$ cat config.mk
export PLATFORM = asap7
export DESIGN_NAME = td4_run_ctrl
export DESIGN_NICKNAME = d
export VERILOG_FILES = /design/src/rtl/td4_pkg.sv /design/src/rtl/td4_rate_div.sv /design/src/rtl/td4_run_ctrl.sv
export SDC_FILE = /design/constraint.sdc
export NUM_CORES = 1
export LEC_CHECK = 0
export BUFFER_PORTS_ARGS = -buffer_cell BUFx2_ASAP7_75t_R
export CAP_MARGIN = 20
export CELL_PAD_IN_SITES_DETAIL_PLACEMENT = 0
export CELL_PAD_IN_SITES_GLOBAL_PLACEMENT = 2
export CORE_MARGIN = 2.5
export CORE_UTILIZATION = 41
export CORNER = WC
export CTS_CLUSTER_DIAMETER = 10
export DETAILED_ROUTE_END_ITERATION = 8
export PLACE_DENSITY_LB_ADDON = 0.1
export SLEW_MARGIN = 10
export SYNTH_ARGS = -nofsm -noshare
export SYNTH_HDL_FRONTEND = slang
export SYNTH_SLANG_ARGS = --single-unit
$ cat constraint.sdc
# times in ps, capacitances in fF
create_clock -name clk -period 740 [get_ports clk]
set_clock_uncertainty 15 [all_clocks]
set_input_delay 111 -clock clk [delete_from_list [all_inputs] [get_ports clk]]
set_output_delay 111 -clock clk [all_outputs]
set_load 3 [all_outputs]
$ cat src/rtl/td4_pkg.sv
// -----------------------------------------------------------------------------
// td4_pkg
// Shared definitions for the TD4 execution controller.
//   mode_t     : controller states; the encoding is visible on the `mode` port
//                (0 RST_HOLD, 1 HALT, 2 RUN, 3 STEP).
//   OP_JMP     : upper opcode nibble of the TD4 immediate jump instruction.
//   DIV_W_DEF  : default width of the rate divider counter.
// -----------------------------------------------------------------------------
package td4_pkg;

   typedef enum logic [1:0] {
      MODE_RST_HOLD = 2'd0,
      MODE_HALT     = 2'd1,
      MODE_RUN      = 2'd2,
      MODE_STEP     = 2'd3
   } mode_t;

   localparam logic [3:0] OP_JMP    = 4'b1111;
   localparam int         DIV_W_DEF = 24;

endpackage : td4_pkg

$ cat src/rtl/td4_rate_div.sv
// -----------------------------------------------------------------------------
// td4_rate_div
// Free-running rate divider for RUN mode. Counts 0..P-1 and flags `tick` in
// the cycle where the count equals P-1. The period P is picked from
// `rate_sel` only while the count is 0, so a change in mid-period takes
// effect at the start of the next period. rate_sel=0 means P=1 (tick every
// cycle).
// Ports:
//   clk       in   system clock
//   n_reset   in   synchronous active-low reset
//   clr       in   synchronous clear (holds the counter at 0)
//   rate_sel  in   period select: 0 -> 1, 1 -> DIV1, 2 -> DIV2, 3 -> DIV3
//   tick      out  combinational, high in the last cycle of a period
// -----------------------------------------------------------------------------
module td4_rate_div
   import td4_pkg::*;
#(
   parameter int               DIV_W = DIV_W_DEF,
   parameter logic [DIV_W-1:0] DIV1  = DIV_W'(2),
   parameter logic [DIV_W-1:0] DIV2  = DIV_W'(2_500_000),
   parameter logic [DIV_W-1:0] DIV3  = DIV_W'(12_500_000)
) (
   input  logic       clk,
   input  logic       n_reset,
   input  logic       clr,
   input  logic [1:0] rate_sel,
   output logic       tick
);

   logic [DIV_W-1:0] cnt;
   logic [DIV_W-1:0] per_q;
   logic [DIV_W-1:0] per_sel;
   logic [DIV_W-1:0] per_eff;

   always_comb begin
      unique case (rate_sel)
         2'd0:    per_sel = DIV_W'(1);
         2'd1:    per_sel = DIV1;
         2'd2:    per_sel = DIV2;
         default: per_sel = DIV3;
      endcase
   end

   // At count 0 a new period starts, so the live selection is used; otherwise
   // the period latched at the start of this one stays in force.
   assign per_eff = (cnt == '0) ? per_sel : per_q;
   assign tick    = (cnt == per_eff - 1'b1);

   // NOTE: state registers use non-blocking assignments so every flop samples
   // the values from before the edge, independent of statement order.
   always_ff @(posedge clk) begin
      if (!n_reset || clr) begin
         cnt   <= '0;
         per_q <= DIV_W'(1);
      end else begin
         if (cnt == '0)
            per_q <= per_sel;
         cnt <= tick ? '0 : cnt + 1'b1;
      end
   end

endmodule : td4_rate_div

$ cat src/rtl/td4_run_ctrl.sv
// -----------------------------------------------------------------------------
// td4_run_ctrl
// Execution controller for the TD4 CPU. Turns button edges into RUN / STEP /
// HALT / CPU-reset sequencing, produces a one-cycle CPU clock enable at the
// selected rate, and auto-halts on a jump-to-self (end-of-program idle loop)
// or, when built with TD4_BREAKPOINT_EN defined, on an address breakpoint.
// Without TD4_BREAKPOINT_EN, bp_en/bp_addr are ignored and bp_hit stays 0.
// Ports:
//   clk          in   system clock
//   n_reset      in   synchronous active-low reset of this block
//   btn_reset    in   CPU reset request (rising edge)
//   btn_run      in   RUN request (rising edge)
//   btn_step     in   single-step request (rising edge)
//   btn_halt     in   HALT request (rising edge)
//   rate_sel     in   RUN rate select (see td4_rate_div)
//   address      in   CPU program counter
//   dout         in   instruction currently fetched from ROM
//   bp_en        in   breakpoint enable
//   bp_addr      in   breakpoint address
//   cpu_ce       out  one-cycle CPU advance enable (registered)
//   cpu_n_reset  out  active-low CPU reset (registered)
//   mode         out  current state, mode_t encoding
//   loop_halt    out  sticky: halted on jump-to-self
//   bp_hit       out  sticky: halted on breakpoint
// -----------------------------------------------------------------------------
module td4_run_ctrl
   import td4_pkg::*;
#(
   parameter int               DIV_W   = DIV_W_DEF,
   parameter logic [DIV_W-1:0] DIV1    = DIV_W'(2),
   parameter logic [DIV_W-1:0] DIV2    = DIV_W'(2_500_000),
   parameter logic [DIV_W-1:0] DIV3    = DIV_W'(12_500_000),
   parameter int               RST_CYC = 4
) (
   input  logic       clk,
   input  logic       n_reset,
   input  logic       btn_reset,
   input  logic       btn_run,
   input  logic       btn_step,
   input  logic       btn_halt,
   input  logic [1:0] rate_sel,
   input  logic [3:0] address,
   input  logic [7:0] dout,
   input  logic       bp_en,
   input  logic [3:0] bp_addr,
   output logic       cpu_ce,
   output logic       cpu_n_reset,
   output logic [1:0] mode,
   output logic       loop_halt,
   output logic       bp_hit
);

   localparam int RW = (RST_CYC > 1) ? $clog2(RST_CYC) : 1;
   localparam logic [RW-1:0] RST_LAST = RW'(RST_CYC - 1);

   mode_t         state_q, state_d;
   logic [RW-1:0] rst_cnt, rst_cnt_d;
   logic          armed, armed_d;
   logic          ce_d, loop_d, bp_d;

   logic reset_q, run_q, step_q, halt_q;
   logic reset_rise, run_rise, step_rise, halt_rise;
   logic tick, div_clr, bp_match;

   assign reset_rise = btn_reset & ~reset_q;
   assign run_rise   = btn_run   & ~run_q;
   assign step_rise  = btn_step  & ~step_q;
   assign halt_rise  = btn_halt  & ~halt_q;

   // The divider only runs in RUN; any other state holds it at 0, so entering
   // RUN always starts a fresh period.
   assign div_clr = (state_q != MODE_RUN);

   td4_rate_div #(
      .DIV_W (DIV_W),
      .DIV1  (DIV1),
      .DIV2  (DIV2),
      .DIV3  (DIV3)
   ) u_rate_div (
      .clk      (clk),
      .n_reset  (n_reset),
      .clr      (div_clr),
      .rate_sel (rate_sel),
      .tick     (tick)
   );

`ifdef TD4_BREAKPOINT_EN
   // `armed` is low until the first instruction after leaving HALT has been
   // issued, so resuming from a breakpoint steps past it.
   assign bp_match = bp_en && (address == bp_addr) && armed;
`else
   logic unused_bp;
   assign bp_match  = 1'b0;
   assign unused_bp = ^{bp_en, bp_addr, armed};
`endif

   // NOTE: every signal written here gets a default first, so no path leaves
   // one unassigned and no latch is inferred.
   always_comb begin
      state_d   = state_q;
      rst_cnt_d = rst_cnt;
      armed_d   = armed;
      loop_d    = loop_halt;
      bp_d      = bp_hit;
      ce_d      = 1'b0;

      if (reset_rise) begin
         state_d   = MODE_RST_HOLD;
         rst_cnt_d = '0;
         loop_d    = 1'b0;
         bp_d      = 1'b0;
      end else begin
         unique case (state_q)
            MODE_RST_HOLD: begin
               if (rst_cnt == RST_LAST)
                  state_d = MODE_HALT;
               else
                  rst_cnt_d = rst_cnt + 1'b1;
            end
            MODE_HALT: begin
               // halt outranks run and step when they rise together
               if (halt_rise) begin
                  state_d = MODE_HALT;
               end else if (run_rise) begin
                  state_d = MODE_RUN;
                  loop_d  = 1'b0;
                  bp_d    = 1'b0;
                  armed_d = 1'b0;
               end else if (step_rise) begin
                  state_d = MODE_STEP;
               end
            end
            MODE_RUN: begin
               if (halt_rise) begin
                  state_d = MODE_HALT;
               end else if (tick) begin
                  if (dout == {OP_JMP, address}) begin
                     loop_d  = 1'b1;
                     state_d = MODE_HALT;
                  end else if (bp_match) begin
                     bp_d    = 1'b1;
                     state_d = MODE_HALT;
                  end else begin
                     ce_d    = 1'b1;
                     armed_d = 1'b1;
                  end
               end
            end
            default: begin // MODE_STEP: unconditional single advance
               ce_d    = 1'b1;
               state_d = MODE_HALT;
            end
         endcase
      end
   end

   always_ff @(posedge clk) begin
      if (!n_reset) begin
         state_q     <= MODE_RST_HOLD;
         rst_cnt     <= '0;
         armed       <= 1'b0;
         cpu_ce      <= 1'b0;
         cpu_n_reset <= 1'b0;
         loop_halt   <= 1'b0;
         bp_hit      <= 1'b0;
         reset_q     <= 1'b0;
         run_q       <= 1'b0;
         step_q      <= 1'b0;
         halt_q      <= 1'b0;
      end else begin
         state_q     <= state_d;
         rst_cnt     <= rst_cnt_d;
         armed       <= armed_d;
         cpu_ce      <= ce_d;
         cpu_n_reset <= (state_d != MODE_RST_HOLD);
         loop_halt   <= loop_d;
         bp_hit      <= bp_d;
         reset_q     <= btn_reset;
         run_q       <= btn_run;
         step_q      <= btn_step;
         halt_q      <= btn_halt;
      end
   end

   assign mode = state_q;

endmodule : td4_run_ctrl

==> results of run 1 <==
## registers in the layout, summed over array words and instances (netlist names)
signal,cells
mode,2
run_q,1
reset_q,1
loop_halt,1
rst_cnt,2
u_rate_div.cnt,24
u_rate_div.per_q,24
step_q,1
cpu_ce,1
halt_q,1
cpu_n_reset,1
## through the flow
step	hold slack [ps]	instances	worst slack, ps	instance area, µm²	util
6_report	31.5	645	19.0	72.1	0.476
4_1_cts	27.9	645	12.5	72.1	0.475
3_3_place_gp	79.5	630	18.6	70.0	0.462
2_1_floorplan	70.9	495	29.5	64.2	-
3_5_place_dp	81.3	630	17.9	70.0	0.462
5_1_grt	24.5	645	2.55	72.1	0.476
## worst max-delay path by stage
stage | startpoint | endpoint | cells after the start
floorplan | u_rate_div.cnt[1] | u_rate_div.cnt[23] | 9
global placement | u_rate_div.cnt[13] | cpu_ce | 10
detailed placement | u_rate_div.cnt[13] | cpu_ce | 10
CTS | u_rate_div.cnt[13] | mode[1] | 10
global route | u_rate_div.cnt[22] | cpu_ce | 11
finish | u_rate_div.cnt[21] | cpu_ce | 11
## metal layers
layer  vias up  part of all wire  wire, µm  track usage
M7           -                 0         0            0
M6           0                 0         0            0
M5           0             0.019        30       0.0127
M4          22             0.093       146       0.0274
M3         215              0.47       738        0.120
M2        2692              0.42       654        0.144
M1        1915                 -         -            -
## layout by cell type, fill, tap and decap left out, types with 14 or more instances in the layout
master	Yosys	layout
BUFx2	12	66
DFFHQNx1	59	59
INVx1	34	34
AND2x2	33	33
NAND2x1	31	31
AND3x1	26	26
NOR2x1	25	25
AND4x1	25	23
OR3x1	23	23
OA21x2	21	21
XNOR2x2	21	21
AO21x1	18	18
AOI21x1	14	14
## power by group through the flow
stage          sequential, µW  clock [µW]  combinational (µW)
6_report                 74.9        70.0                15.6
5_1_grt                  74.9        73.4                16.3
4_1_cts                  74.9        71.1                15.6
3_5_place_dp             77.8           0                15.5
3_3_place_gp             77.8           0                15.5
2_1_floorplan            77.8           0                12.6
## repair_timing
action | in CTS | in global routing
endpoints found under the setup margin | 0 | 2
resized for setup | 0 | 2
hold endpoints to repair | 0 | 0
setup buffers | 0 | 0
## cell type report
cell class / count / area (µm²)
fill: 800 / 79.5
multi-input combinational: 371 / 42.7
clock buffer: 14 / 2.00
timing repair buffer: 75 / 5.89
tap: 90 / 2.62
tie: 1 / 0.0437
inverter: 34 / 1.49
sequential: 59 / 17.2
clock inverter: 1 / 0.102
## cell families after synthesis
family,share of synthesized area
other,0.000681
XOR/XNOR,0.0802
AO/OA/AOI/OAI,0.251
buffers and inverters,0.0663
AND/OR/NAND/NOR,0.334
flip-flops,0.268
## worst max-delay path, cell delays in order, from the launching register on
cell and delay [ps]:
DFFHQNx1 93, AND4x1 59, NAND2x1 39, OR3x1 58, BUFx3 52, OA211x2 83
OA21x2 34, XNOR2x2 44, OR4x1 58, OR5x1 78, BUFx6f 45, OAI21x1 27
==> metrics, run 1 <==
FFs w/ async S/R, synth=0; final WL=1570 µm; Worst-Skew Late Latency=about 90 ps; yosys warns=1; Mapped Nets=520; cells after synthesis=495; DR vias/cell=about 7.5; CTS Hold Bufs=0; hold crit path type=primary input to flop; fin crit period=721 ps; R2R Path Start=u_rate_div.cnt[21]; reg2reg path depth=11; fraction of power spent switching nets=0.225; most common cell in the netlist=DFFHQNx1; post-synthesis sequential area ratio=0.268; GPL Wtd Cong=about 0.60; via count=roughly 4800; Post-synth top cells=DFFHQNx1, INVx1, AND2x2; gr usage total=0.0627; worst-path fanout max=25; Seq pwr share=0.467; crit path launch type=flop; relative slew slack=0.512; routed length per placed instance=2.43 µm; Seq cells post-synth=between 50 and 60; Reg-to-Reg End=cpu_ce; CTS tree=built; switching pwr=~36 µW; hold path startpoint=btn_step; Clk pin slew, worst setup/hold paths=approximately 34 ps; Root Buffer=BUFx4; RSZ-0062 raised after global routing=no; CP Capture Type=flop; DIE WIDTH=around 18 µm; max-slew violations=0; P_int=between 100 and 150 µW; CP Class=flop to flop; global-route wire length before repair=approximately 2400 µm; I/O pin cnt=31; post-synth top area share=0.268; Congestion Overflow GR=0; ANT cells=0; Core Region=about 150 µm²; Final Power=161 µW; synth unique cells=39; IO Port Bufs=24; maximum vdd drop=1010 µV; Fin. Hold Viols=0; part of the power in the clock network=0.436; Worst EP arrival=about 800 ps; r2r setup slk=between 15 and 20 ps; placement row count=45; Routed Antenna Nets=0; hold path depth=2; pin count of the biggest net entering global routing=26; Yosys top cell by area=DFFHQNx1; synthesized area per cell=between 0.1 and 0.15 µm²; slew at the pin with the worst max-slew slack=approximately 160 ps; Detailed Routing Iterations Pass 1=4; commonest register cell after synthesis=DFFHQNx1; CTS Buffer Depth=2; max-capacitance violation count=0; Critical Path RT=between 700 and 800 ps; vias in the first global route=4460; Residual DRC=0; Final setup violation count=0; Die H=about 18 µm; Mapped Area=about 64 µm²; Initial Utilization=0.424; final period utilization=0.974; combinational power share=0.097; die area=around 310 µm²; Leakage=0.980 µW; status=completed; DP HPWL=between 1000 and 1500 µm; Initial DRC Count=98; H-tree levels=3; sink of the worst hold path=step_q; Max Clock Freq=roughly 1.4 GHz; Synth area leaders=DFFHQNx1, XNOR2x2, AND2x2; P per Cell Area=approximately 2200 nW/µm²; area grow syn2layout=12.3%; TritonCTS Buffers=9; post-route setup TNS=0 ps; clock sinks=59; share of post-route cells with drive strength above 1=0.422; Nets=576
(Power assumes the default switching activity.)
==> run 2: changes to the inputs <==
clock period = 823 ps   (was 740 ps; I/O delays follow)
==> run 2 against run 1 <==
Net effect:
- setup slack better by 14 ps
- routed wire length is 2.9% lower
- first-iteration DRC count is 62% higher
- die area stayed put
- global-route usage is 0.22 points lower
- critical path type unchanged
- critical endpoint unchanged
==> metrics, run 2 (synthesis results as in run 1) <==
Residual DRC=0 (unchanged); crit path launch type=flop; area grow syn2layout=8.11%; P_int=96.6 µW (-22%); I/O pin cnt=31 (unchanged); R2R Path Start=u_rate_div.cnt[3]; sink of the worst hold path=step_q; combinational power share=0.104 (+0.007); Critical Path RT=877 ps (+80 ps); ANT cells=0 (unchanged); worst-path fanout max=25 (unchanged); commonest cells after routing, fill and taps aside=DFFHQNx1, BUFx2, INVx1, AND2x2, NAND2x1; reg2reg path depth=10 (-1); relative slew slack=0.352 (-0.160); Max Clock Freq=1.27 GHz (-8.7%); Initial DRC Count=159 (+62%); Fin. Hold Viols=0 (unchanged); DR vias/cell=7.68 (+2.3%); Final setup violation count=0 (unchanged); Core Region=152 µm² (unchanged); biggest regs=u_rate_div.cnt x24, u_rate_div.per_q x24; CTS Hold Bufs=0 (unchanged); Reg-to-Reg End=cpu_ce; vias in the first global route=4245 (-4.8%); Final Power=133 µW (-17%); Leakage=0.907 µW (-7.4%); switching pwr=35.7 µW (-0.92%); final WL=1520 µm (-2.9%); part of the power in the clock network=0.391 (-0.045); pin count of the biggest net entering global routing=34 (+31%); Die H=17.5 µm (unchanged); final period utilization=0.960 (-0.0144); hold path depth=2 (unchanged); clock sinks=59 (unchanged); share of post-route cells with drive strength above 1=0.390 (-0.0315); global-route wire length before repair=2310 µm (-3.4%); die area=307 µm² (unchanged); Worst EP arrival=844 ps (+66 ps); RSZ-0062 raised after global routing=no; CTS Buffer Depth=2 (unchanged); routed length per placed instance=2.47 µm (+1.4%); Root Buffer=BUFx4; Worst-Skew Late Latency=93 ps (about the same); via count=4747 (-2.0%); hold path startpoint=btn_step; TritonCTS Buffers=9 (unchanged); fin crit period=790 ps (+69.0 ps); Clk pin slew, worst setup/hold paths=38 ps (+4 ps); Nets=548 (-4.9%); max-capacitance violation count=0 (unchanged); P per Cell Area=1920 nW/µm² (-14%); maximum vdd drop=638 µV (-37%); Detailed Routing Iterations Pass 1=4 (unchanged); max-slew violations=0 (unchanged); r2r setup slk=33 ps (+14 ps); hold crit path type=primary input to flop; Initial Utilization=0.424 (unchanged); Routed Antenna Nets=0 (unchanged); commonest non-fill, non-tap cell in the layout=DFFHQNx1; GPL Wtd Cong=0.569 (-5.4%); DIE WIDTH=17.5 µm (unchanged); post-route setup TNS=0 ps (unchanged); slew at the pin with the worst max-slew slack=207 ps (+51.2 ps); CP Capture Type=flop; gr usage total=0.0605 (-0.00216); DP HPWL=1200 µm (-4.0%); placement row count=45 (unchanged); Congestion Overflow GR=0 (unchanged); CTS tree=built; Seq pwr share=0.505 (+0.038); IO Port Bufs=24 (unchanged); fraction of power spent switching nets=0.268 (+0.0436); H-tree levels=3 (unchanged); status=completed; CP Class=flop to flop
run 2: worst max path at each step:
stage / depth (start not counted) / start / end / slack [ps]
floorplan: 9 / u_rate_div.cnt[1] / u_rate_div.cnt[23] / 113
global placement: 10 / u_rate_div.cnt[0] / cpu_ce / 34
detailed placement: 10 / u_rate_div.cnt[3] / cpu_ce / 31
CTS: 10 / u_rate_div.cnt[20] / cpu_ce / 20
global route: 10 / u_rate_div.cnt[3] / cpu_ce / 20
finish: 10 / u_rate_div.cnt[3] / cpu_ce / 33
run 2: stage by stage:
| step | cells | utilization | cell area (µm²) | worst slack (ps) | hold WS, ps |
|---|---|---|---|---|---|
| after floorplan | 495 | - | 64.2 | 113 | 70.9 |
| after global placement | 602 | 0.445 | 67.5 | 34.3 | 76.3 |
| after detailed placement | 602 | 0.445 | 67.5 | 30.5 | 78.9 |
| after CTS | 618 | 0.458 | 69.4 | 20.4 | 38.0 |
| after global routing | 618 | 0.458 | 69.4 | 19.6 | 33.6 |
| final | 618 | 0.458 | 69.4 | 32.9 | 42.6 |
run 2: critical path: stages, from the launching register on:
cell and delay (ps):
DFFHQNx1 115, AND4x1 68, NAND2x1 47, OR5x2 132, OA211x2 79, AO211x2 37
AO22x1 45, OR4x1 53, OR5x1 75, BUFx3 58, OAI21x1 31
run 2: area by class of cell:
| cell class | count | area (µm²) |
|---|---|---|
| multi-input cells | 371 | 42.7 |
| fillers | 786 | 82.1 |
| clock buffers | 10 | 1.12 |
| repair buffers | 47 | 3.44 |
| well taps | 90 | 2.62 |
| inverters | 34 | 1.49 |
| flip-flops and latches | 59 | 17.2 |
| tie cells | 1 | 0.0437 |
| clock inverters | 6 | 0.773 |
run 2: power by group through the flow:
stage                     registers [µW]  logic (µW)  clock network, µW
after floorplan                     69.9        11.4                  0
after global placement              70.0        13.7                  0
after detailed placement            70.0        13.8                  0
after CTS                           67.3        13.8               53.2
after global routing                67.2        14.4               55.6
final                               67.3        13.8               52.1
run 2: layer usage:
| layer | vias up | track usage | wire length [µm] |
|---|---|---|---|
| M7 | - | 0 | 0 |
| M6 | 0 | 0 | 0 |
| M5 | 0 | 0.0177 | 33 |
| M4 | 25 | 0.0194 | 127 |
| M3 | 227 | 0.113 | 700 |
| M2 | 2635 | 0.144 | 663 |
| M1 | 1860 | - | - |
run 2: what timing repair did:
item	4_1_cts	5_1_grt
setup buffers	0	0
resized for setup	0	1
setup endpoints to repair	0	5
